### src/rtl/cp0_exception_unit.sv
`default_nettype none
// ============================================================================
//  Module      : cp0_exception_unit
//  Description : Coprocessor-0 and exception controller for the EXE stage.
//                Holds Status, Cause and EPC and executes mfc0/mtc0/eret.
//                Latches external interrupt requests and takes
//                reserved-instruction exceptions and interrupts. Drives the
//                flush and PC-redirect signals back to the front end.
//                Optional build macro: CP0_TIMER_EN adds Count (9) and
//                Compare (11). A Count/Compare match raises IP7.
//  Ports       : clk, reset (sync, active-high), cpu_en (global stall)
//                EXE_undefined, EXE_cp0_operation, EXE_cp0_read_address,
//                EXE_rtdata, EXE_pc_4, int_req                      -> inputs
//                cp0_rdata, cp0_flush, cp0_redirect, cp0_redirect_pc,
//                cp0_in_handler                                     -> outputs
//  Revision    : 1.0 - initial release
// ============================================================================
module cp0_exception_unit #(
    parameter logic [31:0] HANDLER_ADDR = 32'h0000_0004
) (
    input  logic        clk,
    input  logic        reset,
    input  logic        cpu_en,
    input  logic        EXE_undefined,
    input  logic [1:0]  EXE_cp0_operation,
    input  logic [4:0]  EXE_cp0_read_address,
    input  logic [31:0] EXE_rtdata,
    input  logic [31:0] EXE_pc_4,
    input  logic        int_req,
    output logic [31:0] cp0_rdata,
    output logic        cp0_flush,
    output logic        cp0_redirect,
    output logic [31:0] cp0_redirect_pc,
    output logic        cp0_in_handler
);

    localparam logic [1:0] c_op_mtc0      = 2'b10;
    localparam logic [1:0] c_op_eret      = 2'b11;
    localparam logic [4:0] c_addr_count   = 5'd9;
    localparam logic [4:0] c_addr_compare = 5'd11;
    localparam logic [4:0] c_addr_status  = 5'd12;
    localparam logic [4:0] c_addr_cause   = 5'd13;
    localparam logic [4:0] c_addr_epc     = 5'd14;
    localparam logic [4:0] c_exc_ri       = 5'd10;
    localparam logic [4:0] c_exc_int      = 5'd0;

    // Architectural state (only the implemented bits are stored)
    logic        r_ie_q,  w_ie_d;
    logic        r_exl_q, w_exl_d;
    logic        r_im2_q, w_im2_d;
    logic        r_im7_q, w_im7_d;
    logic        r_ip2_q, w_ip2_d;
    logic [4:0]  r_exc_q, w_exc_d;
    logic [31:0] r_epc_q, w_epc_d;
    logic        w_ip7;

`ifdef CP0_TIMER_EN
    logic [31:0] r_count_q,   w_count_d;
    logic [31:0] r_compare_q, w_compare_d;
    logic        r_ip7_q,     w_ip7_d;
    assign w_ip7 = r_ip7_q;
`else
    assign w_ip7 = 1'b0;
`endif

    // Event decode, in priority order. Later events are suppressed by earlier
    // ones so a squashed instruction never touches CP0 state.
    logic w_int_pending;
    logic w_ip2_cause;
    logic w_take_undef;
    logic w_take_int;
    logic w_take_eret;
    logic w_do_mtc0;

    assign w_ip2_cause   = r_ip2_q & r_im2_q;
    assign w_int_pending = w_ip2_cause | (w_ip7 & r_im7_q);
    assign w_take_undef  = cpu_en & EXE_undefined;
    assign w_take_int    = cpu_en & ~EXE_undefined & (EXE_pc_4 != 32'd0)
                         & r_ie_q & ~r_exl_q & w_int_pending;
    assign w_take_eret   = cpu_en & ~EXE_undefined & ~w_take_int
                         & (EXE_cp0_operation == c_op_eret);
    assign w_do_mtc0     = cpu_en & ~EXE_undefined & ~w_take_int
                         & (EXE_cp0_operation == c_op_mtc0);

    assign cp0_flush      = w_take_undef | w_take_int | w_take_eret;
    assign cp0_redirect   = cp0_flush;
    assign cp0_in_handler = r_exl_q;

    always_comb begin
        cp0_redirect_pc = 32'd0;
        if (w_take_undef || w_take_int) begin
            cp0_redirect_pc = HANDLER_ADDR;
        end else if (w_take_eret) begin
            cp0_redirect_pc = r_epc_q;
        end
    end

    // mfc0 read mux: reflects state before this edge's writes
    always_comb begin
        cp0_rdata = 32'd0;
        case (EXE_cp0_read_address)
            c_addr_status: cp0_rdata = {16'd0, r_im7_q, 4'd0, r_im2_q, 8'd0, r_exl_q, r_ie_q};
            c_addr_cause:  cp0_rdata = {16'd0, w_ip7, 4'd0, r_ip2_q, 3'd0, r_exc_q, 2'd0};
            c_addr_epc:    cp0_rdata = r_epc_q;
`ifdef CP0_TIMER_EN
            c_addr_count:   cp0_rdata = r_count_q;
            c_addr_compare: cp0_rdata = r_compare_q;
`endif
            default:       cp0_rdata = 32'd0;
        endcase
    end

    always_comb begin
        w_ie_d  = r_ie_q;
        w_exl_d = r_exl_q;
        w_im2_d = r_im2_q;
        w_im7_d = r_im7_q;
        w_ip2_d = r_ip2_q;
        w_exc_d = r_exc_q;
        w_epc_d = r_epc_q;
`ifdef CP0_TIMER_EN
        w_count_d   = cpu_en ? (r_count_q + 32'd1) : r_count_q;
        w_compare_d = r_compare_q;
        w_ip7_d     = r_ip7_q;
        if (cpu_en && (r_count_q == r_compare_q) && (r_compare_q != 32'd0)) begin
            w_ip7_d = 1'b1;
        end
`endif
        if (w_take_undef) begin
            w_exc_d = c_exc_ri;
            // A fault inside the handler must not lose the original return PC
            if (!r_exl_q) begin
                w_epc_d = EXE_pc_4 - 32'd4;
            end
            w_exl_d = 1'b1;
        end else if (w_take_int) begin
            w_exc_d = c_exc_int;
            w_epc_d = EXE_pc_4 - 32'd4;
            w_exl_d = 1'b1;
            if (w_ip2_cause) begin
                w_ip2_d = 1'b0;
            end
        end else if (w_take_eret) begin
            w_exl_d = 1'b0;
        end else if (w_do_mtc0) begin
            case (EXE_cp0_read_address)
                c_addr_status: begin
                    w_ie_d  = EXE_rtdata[0];
                    w_exl_d = EXE_rtdata[1];
                    w_im2_d = EXE_rtdata[10];
                    w_im7_d = EXE_rtdata[15];
                end
                c_addr_cause: w_ip2_d = EXE_rtdata[10];
                c_addr_epc:   w_epc_d = EXE_rtdata;
`ifdef CP0_TIMER_EN
                c_addr_count: w_count_d = EXE_rtdata;
                c_addr_compare: begin
                    w_compare_d = EXE_rtdata;
                    w_ip7_d     = 1'b0;
                end
`endif
                default: ;
            endcase
        end
        // A new request is latched even on stalled cycles and wins over a
        // same-cycle clear so it is never lost.
        if (int_req) begin
            w_ip2_d = 1'b1;
        end
    end

    always_ff @(posedge clk) begin
        if (reset) begin
            r_ie_q  <= 1'b0;
            r_exl_q <= 1'b0;
            r_im2_q <= 1'b0;
            r_im7_q <= 1'b0;
            r_ip2_q <= 1'b0;
            r_exc_q <= 5'd0;
            r_epc_q <= 32'd0;
`ifdef CP0_TIMER_EN
            r_count_q   <= 32'd0;
            r_compare_q <= 32'd0;
            r_ip7_q     <= 1'b0;
`endif
        end else begin
            r_ie_q  <= w_ie_d;
            r_exl_q <= w_exl_d;
            r_im2_q <= w_im2_d;
            r_im7_q <= w_im7_d;
            r_ip2_q <= w_ip2_d;
            r_exc_q <= w_exc_d;
            r_epc_q <= w_epc_d;
`ifdef CP0_TIMER_EN
            r_count_q   <= w_count_d;
            r_compare_q <= w_compare_d;
            r_ip7_q     <= w_ip7_d;
`endif
        end
    end

endmodule
`default_nettype wire

### config.mk
export PLATFORM = asap7
export DESIGN_NAME = cp0_exception_unit
export DESIGN_NICKNAME = d
export VERILOG_FILES = /design/src/rtl/cp0_exception_unit.sv
export SDC_FILE = /design/constraint.sdc
export NUM_CORES = 1
export LEC_CHECK = 0
export BUFFER_PORTS_ARGS = -buffer_cell BUFx2_ASAP7_75t_R
export CAP_MARGIN = 20
export CORE_ASPECT_RATIO = 0.7
export CORE_UTILIZATION = 50
export CORNER = TC
export CTS_CLUSTER_SIZE = 16
export DETAILED_ROUTE_END_ITERATION = 7
export MAX_ROUTING_LAYER = M5
export PLACE_DENSITY = 0.82
export SETUP_SLACK_MARGIN = 10.0
export SYNTH_ARGS = -nofsm -noshare
export SYNTH_HDL_FRONTEND = slang
export SYNTH_SLANG_ARGS = --single-unit
### constraint.sdc
# times in ps, capacitances in fF
create_clock -name clk -period 560 [get_ports clk]
set_input_delay 112 -clock clk [delete_from_list [all_inputs] [get_ports clk]]
set_output_delay 112 -clock clk [all_outputs]
set_load 2 [all_outputs]
After elaboration in Yosys (flattened, before gate mapping)
Cells that the tools add are included.
{ "totals": {"mem_bits_ro": 0, "mem_bits_rw": 0, "reg_bits": 39, "n_memories": 0, "inputBits": 76, "output_inout_bits": 67, "latch_bits": 0} }
{ "op_classes": {"n_mul": 0, "n_mux": 23, "n_addsub": 1, "order_cmp": 0, "shift": 0, "n_reduce_logical": 13, "eq_ne": 10, "div_mod_pow": 0, "bitwise": 17} }
{ "ops": {"columns": ["operator", "n"], "rows": [
  ["$mux W32", 8],
  ["$pmux W32 S3", 1],
  ["$reduce_bool A32 Y1", 1],
  ["$sub A32 B3 Y32 const B", 1],
  ["$eq A5 B4 Y1 const B", 3],
  ["$mux W1", 12],
  ["$reduce_bool A3 Y1", 4],
  ["$and A1 B1 Y1", 10],
  ["$reduce_and A5 Y1", 2],
  ["$ne A3 B3 Y1 const B", 3],
  ["$mux W4", 2],
  ["$reduce_bool A4 Y1", 2],
  ["$not A1 Y1", 5],
  ["$eq A2 B2 Y1 const B", 2],
  ["$ne A2 B2 Y1 const B", 2],
  ["$reduce_and A4 Y1", 1],
  ["$or A1 B1 Y1", 2],
  ["$reduce_and A2 Y1", 1],
  ["$reduce_bool A2 Y1", 1],
  ["$logic_or A1 B1 Y1", 1]
]} }

Depth between registers and ports, before layout
Gate-level depths: netlist of the first run.
{ "depth": {"ltp_word": 14, "depth_mapped": 10, "mapped_depth_nobuf": 7} }

Worst setup path before layout of the first run
Ideal clock, no wire load.
{ "synth_timing": {"kind": "input port to output port", "from": "in EXE_pc_4[3]", "to": "out cp0_redirect_pc[2]", "t_arrival_ps": 430.3, "stages": 9, "path_buffers": 3, "t_required_ps": 448.0, "path_slack_ps": 17.7, "path_cell_list": "OR5x1 > OR5x1 > OR2x2 > BUFx6f > OA21x2 > OR5x1 > BUFx3 > BUFx3 > OAI21x1"} }
{ "synth_via": {"elab_chain_cells": 10} }
{ "synth_rtl": {"columns": ["item", "line", "text"], "rows": [
  ["start, declared", "28", "input logic [31:0] EXE_pc_4,"],
  ["$reduce_bool A32 Y1 (*)", "78", "assign w_take_int = cpu_en & ~EXE_undefined & (EXE_pc_4 != 32'd0)"],
  ["$and A1 B1 Y1 (*)", "78", null],
  ["$and A1 B1 Y1 (*) (3 in series)", "79", "& r_ie_q & ~r_exl_q & w_int_pending;"],
  ["$not A1 Y1 (no source line)", null, null],
  ["$and A1 B1 Y1", "80", "assign w_take_eret = cpu_en & ~EXE_undefined & ~w_take_int"],
  ["$and A1 B1 Y1", "81", "& (EXE_cp0_operation == c_op_eret);"],
  ["$mux W32", "93", "end else if (w_take_eret) begin"],
  ["$mux W32 (*)", "91", "if (w_take_undef || w_take_int) begin"],
  ["end, declared", "33", "output logic [31:0] cp0_redirect_pc,"]
]} }
Mark *: on every way between the ends. The rest lies on a longest branch, timed or not.

Final worst setup path of the first run
{ "layout_timing": {"from": "in EXE_pc_4[4]", "to": "out cp0_redirect_pc[2]"} }
Same word-level chain as after synthesis.

==> reports/results.tsv, run 1 <==
metric	value	unit
clock tree from TritonCTS	built	
Register Area	11.1	sq um
Total Neg Setup Slack	0	ps
minimum setup slack among reg-to-reg paths	216	ps
sort of element at the end of the critical path	output pin	
area of the mapped netlist	44.0	sq um
CP Max Fanout	8	
combined area of the multi-input logic cells	29.9	sq um
fraction of the mapped netlist area in compound gates	23.9	%
outcome	completed	
wire length of the first global-routing pass	1790	um
Hold Path Cell Cnt	1	
leakage power of the design	51.5	nW
mean instance size in the synthesized netlist	0.119	sq um
R2R cell count	8	
Critical Path, Cell by Cell	BUFx2, OR5x1, OR5x1, OR2x2, OA21x2, OR5x1, BUFx6f, OAI21x1, BUFx3	
transition time at the pin with the least slew margin	159	ps
remaining global-route overflow	0	
post-CTS setup repair buffer count	0	
Final Power	224	uW
ANT cells	0	
Hold Vio Cnt, Final	0	
post-synthesis share of cell area spent on xor and xnor gates	6.20	%
ranking of synthesized cells by area	DFFHQNx1 (25%), NOR2x1 (18%), OA211x2 (7.2%)	
worst hold path endpoint	r_epc_q[4]	
largest clock skew in the final design	3.29	ps
library cell with the largest summed area after synthesis	DFFHQNx1	
share of the clock period used by the worst path	97.1	%
max frequency	1.84	GHz
antenna-violating nets left	0	
# setup viols final	0	
kind of path behind the tightest hold check	register to register	
post-synthesis sequential area ratio	25.2	%
Most Frequent Cell on Critical Path	OR5x1	
peak supply drop	2.00	mV
1st-pass router iterations	4	
Arr. time, crit path	432	ps
count of filler cells inserted in the layout	469	
row cnt	28	
unrepaired setup endpoints after global routing	true	
count of H-tree levels built during CTS	2	
Synth Instances	369	
delay of the slowest cell on the worst path	67	ps
largest family of logic cells by synthesized area	simple AND/OR/NAND/NOR gates	
die outline width	13.2	um
Cell variety after synth	27	
post-detailed-placement cell area	54.9	sq um
post-placement cell count	553	
Net Count, Synth	445	
highest-delay cell along the critical path	OR5x1	
startpoint types	primary input	
final estimated routing congestion in global placement	0.625	
final non-filler cell area	56.7	sq um
Total Die Area	130	sq um
number of slew-limit violations in the final report	0	
required arrival time at the worst endpoint	448	ps
final layout net count	581	
Area growth syn-to-layout	28.9	%
crit path time final	544	ps
arithmetic-cell share of the synthesized area counting full adders, half adders and majority gates	0	%
initial standard-cell utilization of the core	52.1	%
fraction of synthesized cell area taken by the top area cell type	25.2	%
DP Wirelength	937	um
count of instances resized after the clock tree is built	0	
buffers added on ports	142	
Synth warnings	1	
worst slew margin relative to its limit	50.4	%
power density over cell area	3950	nW/um^2
hold path start	r_epc_q[4]	
prevailing post-synth register cell	DFFHQNx1	
number of violations reported at the end of detailed-routing iteration 0	119	
Non-Filler Instances	562	
Crit Reg-Reg Startpoint	r_im2_q	
number of synthesized register bits	38	
start-to-end type of the worst setup path	primary input to output pin	
number of sinks on the clock net	38	
most frequent cell after synthesis	NOR2x1	
number of global-route vias before repair	3690	
pin count of the biggest net entering global routing	24	
CTS Hold Bufs	0	
global-route total usage across every layer	13.9	%
worst skew pair latency	57	ps
number of vias in the routed layout	3982	
root buf cell	BUFx4	
clock buffer depth	2	
vertical die dimension	9.85	um
async set or reset register ratio after synthesis	0	%
top cell types by occurrence after synthesis	NOR2x1 (88), DFFHQNx1 (38), NAND2x1 (31)	
endpoint of the worst register-to-register path	r_epc_q[29]	
fraction of layout instances using a drive strength above 1	49.4	%
DRC violations left	0	
Wirelength per Cell	2.08	um
I/O pin cnt	143	
Std-Cell Core Area	84.5	sq um
Post-Route WL	1170	um
Inserted Clock Buffers	5	
simple-gate area share of the yosys netlist	37.8	%
CTS clock-pin slew for the worst setup and hold paths	24	ps
Max-Cap Viols	0	
vias per inst	7.09	
-- cell usage in the layout, fill, tap and decap left out, types with 2 or more instances in the layout --
cell type / netlist / routed
XOR2x2: 13 / 13
OR4x1: 13 / 13
NAND2x1: 31 / 30
BUFx2: 19 / 139
OA21x2: 27 / 27
AO21x1: 9 / 9
AND3x1: 9 / 9
NAND3x1: 2 / 2
BUFx6f: 2 / 5
OR5x1: 6 / 6
OR3x1: 21 / 21
OR2x2: 6 / 6
BUFx4: 0 / 5
BUFx3: 6 / 12
OAI22x1: 5 / 5
INVx1: 13 / 13
DFFHQNx1: 38 / 38
OA211x2: 27 / 27
NOR2x1: 88 / 88
XNOR2x2: 4 / 4
BUFx24: 0 / 2
AND2x2: 5 / 5
AOI211x1: 7 / 7
OAI21x1: 13 / 13
-- cell type report --
class	instances	area share, %
multi-input combinational	290	52.8
timing repair buffer	157	21.2
sequential	38	19.5
tap	56	2.88
clock buffer	7	2.44
inverter	13	1.00
clock inverter	1	0.129
-- where the power goes --
part           leakage [nW]  total [mW]  switching [mW]  internal [mW]
clock network          2.11      0.0831          0.0308         0.0523
logic                  40.9      0.0491          0.0239         0.0251
registers              8.50      0.0920         0.00597         0.0860
-- per-stage QoR --
stage	setup slack [ps]	hold WS (ps)	utilization, %
6_report	16.3	66.0	67.1
3_3_place_gp	20.0	66.1	65.0
3_5_place_dp	15.4	66.0	65.0
4_1_cts	14.5	66.3	66.7
5_1_grt	9.47	69.2	67.1
2_1_floorplan	17.7	63.7	-
-- worst max-delay path: cells and delay by family --
kind	cells	cell delay, ps
compound gates	2	40
buf+inv	3	75
simple gates	4	199
-- worst max-delay path by stage --
| stage | startpoint | end | slack [ps] | cells after the start |
|---|---|---|---|---|
| after global placement | EXE_pc_4[3] | cp0_redirect | 20 | 9 |
| after detailed placement | EXE_pc_4[3] | cp0_redirect | 15 | 9 |
| final | EXE_pc_4[4] | cp0_redirect_pc[2] | 16 | 9 |
| after floorplan | EXE_pc_4[3] | cp0_redirect_pc[2] | 18 | 9 |
| after global routing | EXE_pc_4[4] | cp0_redirect_pc[17] | 9 | 9 |
| after CTS | EXE_pc_4[3] | cp0_redirect | 14 | 9 |
-- cell families (layout without fill, tap and decap cells) --
kind of cell,after synthesis,after routing
AOI/OAI and AO/OA,90,90
buffers and inverters,41,178
xor gates and xnor gates,17,17
DFF,38,38
and+or+nand+nor,183,183
-- metal layers --
layer	vias to the layer above	wire [um]	GRT usage [%]
M6	0	0	-
M5	0	62	4.25
M1	1548	-	-
M7	-	0	-
M3	325	466	17.8
M4	70	175	5.72
M2	2039	464	24.9
-- sequential cells by signal, indices dropped and copies added (netlist names) --
register        cells
r_epc_q            32
cp0_in_handler      1
r_exc_q             1
r_ie_q              1
r_im2_q             1
r_im7_q             1
r_ip2_q             1
Note: power is estimated with default switching activity, not from simulation.
==> run 2, diff against run 1 <==
--- a/config.mk
+++ b/config.mk
@@ -12,2 +12,3 @@
 export CORNER = TC
+export CTS_CLUSTER_DIAMETER = 40
 export CTS_CLUSTER_SIZE = 16
==> constraint.sdc (replaced) <==
# times in ps, capacitances in fF
create_clock -name clk -period 560 [get_ports clk]
set_input_delay 56 -clock clk [delete_from_list [all_inputs] [get_ports clk]]
set_output_delay 56 -clock clk [all_outputs]
set_load 2 [all_outputs]
==> run 2 against run 1 <==
  * Critical path depth unchanged
  * Sequential share of layout area increased by 0.74 points
  * Highest routed layer unchanged
  * Total power decreased by 16%
  * Clock skew decreased by 0.49 ps
==> reports/results.tsv, run 2 (synthesized netlist as in run 1, its figures left out) <==
metric	value	unit
remaining global-route overflow	0	
1st-pass router iterations	4	
Internal Dissipation	130	uW
kind of path behind the tightest hold check	primary input to register	
final estimated routing congestion in global placement	0.658	
ANT cells	0	
number of slew-limit violations in the final report	0	
Critical Path, Cell by Cell	BUFx2, OR5x1, OR5x1, OR2x2, OA21x2, OR5x1, BUFx3, NAND2x1, BUFx2	
Max-Cap Viols	0	
Area growth syn-to-layout	24.2	%
most frequent standard cell in the layout excluding fill and tap cells	BUFx2	
final layout net count	571	
switching power	57.0	uW
leakage power of the design	47.5	nW
power density over cell area	3430	nW/um^2
buffers added on ports	142	
Post-Route WL	1160	um
top library cells by usage in the layout, fill and taps aside	BUFx2 (142), NOR2x1 (88), DFFHQNx1 (38), NAND2x1 (31)	
row cnt	28	
final non-filler cell area	54.6	sq um
Crit Reg-Reg Startpoint	r_ip2_q	
Total Die Area	130	sq um
hold path start	int_req	
clock buffer depth	2	
number of vias in the routed layout	3915	
Switching Fraction	30.5	%
Wirelength per Cell	2.10	um
DP Wirelength	905	um
CTS clock-pin slew for the worst setup and hold paths	23	ps
pin count of the biggest net entering global routing	48	
Final Power	187	uW
number of sinks on the clock net	38	
number of violations reported at the end of detailed-routing iteration 0	103	
I/O pin cnt	143	
# setup viols final	0	
buffers and inverters on the worst path	3	
start-to-end type of the worst setup path	primary input to output pin	
count of instances resized after the clock tree is built	0	
wire length of the first global-routing pass	1800	um
CTS Hold Bufs	0	
Total Neg Setup Slack	0	ps
root buf cell	BUFx4	
DRC violations left	0	
Std-Cell Core Area	84.5	sq um
unrepaired setup endpoints after global routing	false	
outcome	completed	
cell type group with the largest total delay on the critical path	simple AND/OR/NAND/NOR gates	
combinational fraction of design power	25.5	%
largest clock skew in the final design	2.80	ps
transition time at the pin with the least slew margin	195	ps
number of global-route vias before repair	3695	
vertical die dimension	9.85	um
startpoint types	primary input	
highest-delay cell along the critical path	OR5x1	
vias per inst	7.11	
sort of element at the end of the critical path	output pin	
crit path time final	486	ps
clock tree from TritonCTS	built	
number of flip-flops in the largest register	32	
Inserted Clock Buffers	5	
Arr. time, crit path	430	ps
delay of the slowest cell on the worst path	58	ps
Most Frequent Cell on Critical Path	OR5x1	
required arrival time at the worst endpoint	504	ps
antenna-violating nets left	0	
worst skew pair latency	56	ps
clock share of power	25.4	%
fraction of layout instances using a drive strength above 1	48.1	%
share of total power in sequential cells	49.1	%
CP Max Fanout	25	
global-route total usage across every layer	13.9	%
max frequency	2.06	GHz
count of H-tree levels built during CTS	2	
peak supply drop	1.80	mV
die outline width	13.2	um
share of the clock period used by the worst path	86.7	%
worst slew margin relative to its limit	39.2	%
post-CTS setup repair buffer count	0	
Hold Vio Cnt, Final	0	
CP Launch Point	EXE_pc_4[3]	
post-detailed-placement cell area	53.9	sq um
register ranked first by flip-flop count	r_epc_q	
initial standard-cell utilization of the core	52.1	%
[run 2: cell types whose count changed in the layout (fill, tap and decap cells not counted), sizes merged]
cell  previous run  this run
BUF            164       153
[run 2: cell type report]
cell class              count  area [sq um]
multi-input cells         290          29.9
fillers                   471          29.9
clock buffers               6         0.627
repair buffers            147          10.8
well taps                  56          1.63
flip-flops and latches     38          11.1
inverters                  13         0.569
clock inverters             1        0.0729
[run 2: power by group through the flow]
| stage | combinational, mW | sequential (mW) | clock [mW] |
|---|---|---|---|
| 2_1_floorplan | 0.0327 | 0.0946 | 0 |
| 3_3_place_gp | 0.0470 | 0.0952 | 0 |
| 3_5_place_dp | 0.0474 | 0.0952 | 0 |
| 4_1_cts | 0.0476 | 0.0920 | 0.0477 |
| 5_1_grt | 0.0498 | 0.0924 | 0.0501 |
| 6_report | 0.0477 | 0.0920 | 0.0475 |
[run 2: final timing paths]
kind | to | slack, ps | depth (start not counted)
worst max-delay path | cp0_redirect | 74 | 9
worst min-delay path | r_ip2_q | 22 | 2
worst max register to register | r_epc_q[26] | 148 | 8
worst min register to register | r_epc_q[2] | 67 | 1
[run 2: worst reg2reg max path: stages (launching register included)]
cell and delay, ps:
DFFHQNx1 65, NOR2x1 16, AND5x1 46, AO21x1 37
AND2x2 103, BUFx3 60, NOR2x1 17, OR4x1 41
NAND2x1 15
[run 2: layer usage]
| layer | routed length, um | track usage (%) | up-vias |
|---|---|---|---|
| M7 | 0 | - | - |
| M6 | 0 | - | 0 |
| M5 | 62 | 3.80 | 0 |
| M4 | 138 | 4.72 | 71 |
| M3 | 457 | 17.7 | 290 |
| M2 | 496 | 26.6 | 2027 |
| M1 | - | - | 1527 |
[run 2: stage by stage]
step,hold WS (ps),util [%],setup slack [ps],std cells
final,21.6,64.7,74.4,551
after global routing,18.4,64.7,61.6,551
after CTS,21.0,64.7,71.6,551
after detailed placement,66.5,63.8,72.6,544
after global placement,65.4,63.8,79.1,544
after floorplan,63.7,-,130,369
==> run 3, diff against run 2 <==
- MAX_ROUTING_LAYER: M5 -> unset
==> run 3 against run 2 <==
  * Critical path type unchanged
  * Fmax decreased by 0.15%
  * Critical path depth unchanged
  * Critical endpoint is now cp0_flush
  * Die area stayed put
  * Via count increased by 1.2%
==> reports/results.tsv, run 3 (synthesized netlist as in run 1, its figures left out) <==
metric	value	unit
startpoint types	primary input	
# setup viols final	0	
R2R cell count	8	
worst hold slack after final layout	21.7	ps
DP Wirelength	906	um
number of sinks on the clock net	38	
register ranked first by flip-flop count	r_epc_q	
worst skew pair latency	56	ps
Total Die Area	130	sq um
wire length of the first global-routing pass	1790	um
clock tree from TritonCTS	built	
Inserted Clock Buffers	5	
die outline width	13.2	um
ANT cells	0	
number of violations reported at the end of detailed-routing iteration 0	81	
CTS clock-pin slew for the worst setup and hold paths	24	ps
vertical die dimension	9.85	um
buffers added on ports	142	
I/O pin cnt	143	
placement-stage worst setup slack	70.7	ps
clock buffer depth	2	
Post-Route WL	1160	um
top library cells by usage in the layout, fill and taps aside	BUFx2 (142), NOR2x1 (88), DFFHQNx1 (38), NAND2x1 (31)	
outcome	completed	
Final Power	213	uW
number of vias in the routed layout	3963	
number of slew-limit violations in the final report	0	
CP Max Fanout	25	
number of flip-flops in the largest register	32	
Max-Cap Viols	0	
minimum setup slack among reg-to-reg paths	146	ps
leakage power of the design	48.5	nW
power density over cell area	3850	nW/um^2
required arrival time at the worst endpoint	504	ps
count of instances resized after the clock tree is built	0	
largest clock skew in the final design	3.18	ps
count of H-tree levels built during CTS	2	
worst slew margin relative to its limit	39.2	%
sort of element at the end of the critical path	output pin	
CTS Hold Bufs	0	
Crit Reg-Reg Startpoint	r_im2_q	
max frequency	2.06	GHz
start-to-end type of the worst setup path	primary input to output pin	
Hold Vio Cnt, Final	0	
Final WS setup	73.7	ps
share of the clock period used by the worst path	86.8	%
global-route total usage across every layer	10.6	%
final estimated routing congestion in global placement	0.599	
row cnt	28	
root buf cell	BUFx4	
post-detailed-placement cell area	53.9	sq um
vias per inst	7.18	
1st-pass router iterations	4	
worst hold path endpoint	r_ip2_q	
utilization after layout	65.3	%
Wirelength per Cell	2.09	um
endpoint of the worst register-to-register path	r_epc_q[26]	
crit path time final	486	ps
DRC violations left	0	
final non-filler cell area	55.2	sq um
fraction of layout instances using a drive strength above 1	48.2	%
Arr. time, crit path	430	ps
pin count of the biggest net entering global routing	48	
final layout net count	571	
CP Launch Point	EXE_pc_4[3]	
Non-Filler Instances	552	
initial standard-cell utilization of the core	52.1	%
antenna-violating nets left	0	
Std-Cell Core Area	84.5	sq um
kind of path behind the tightest hold check	primary input to register	
hold path start	int_req	
post-CTS setup repair buffer count	0	
peak supply drop	1.69	mV
Total Neg Setup Slack	0	ps
Hold Path Cell Cnt	2	
unrepaired setup endpoints after global routing	false	
Area growth syn-to-layout	25.5	%
transition time at the pin with the least slew margin	194	ps
remaining global-route overflow	0	
post-placement cell count	544	
number of global-route vias before repair	3691	
most frequent standard cell in the layout excluding fill and tap cells	BUFx2	
## run 3: cell count changes in the layout (fill, tap and decap cells not counted)
cell    before  now
INVx3        1    0
BUFx24       0    1
BUFx10       0    1
## run 3: layer usage
layer  wire length [um]  GRT usage [%]  vias up
M7                    0              0        -
M6                    0              0        0
M5                   64           3.83        0
M4                  166           5.08       70
M3                  445           17.4      331
M2                  480           26.1     2034
M1                    -              -     1528
## run 3: worst max path at each step
stage / end / slack, ps
floorplan: cp0_redirect_pc[2] / 130
global route: cp0_flush / 62
detailed placement: cp0_flush / 71
CTS: cp0_flush / 69
global placement: cp0_flush / 79
finish: cp0_flush / 74
## run 3: critical path, stage by stage
cell,delay [ps]
BUFx2,21
OR5x1,57
OR5x1,53
OR2x2,37
OA21x2,36
OR5x1,54
BUFx3,43
NAND2x1,37
BUFx2,29
## run 3: area by class of cell
type                       count  area, sq um
fill                         482         29.3
clock buffer                   8         1.27
sequential                    38         11.1
inverter                      13        0.569
tap                           56         1.63
timing repair buffer         147         10.8
multi-input combinational    290         29.9
## run 3: power breakdown
part           internal [mW]  switching (mW)  total [mW]  leakage (nW)
clock                 0.0446          0.0282      0.0728          1.76
sequential            0.0860         0.00599      0.0920          8.50
combinational         0.0240          0.0237      0.0477          38.2
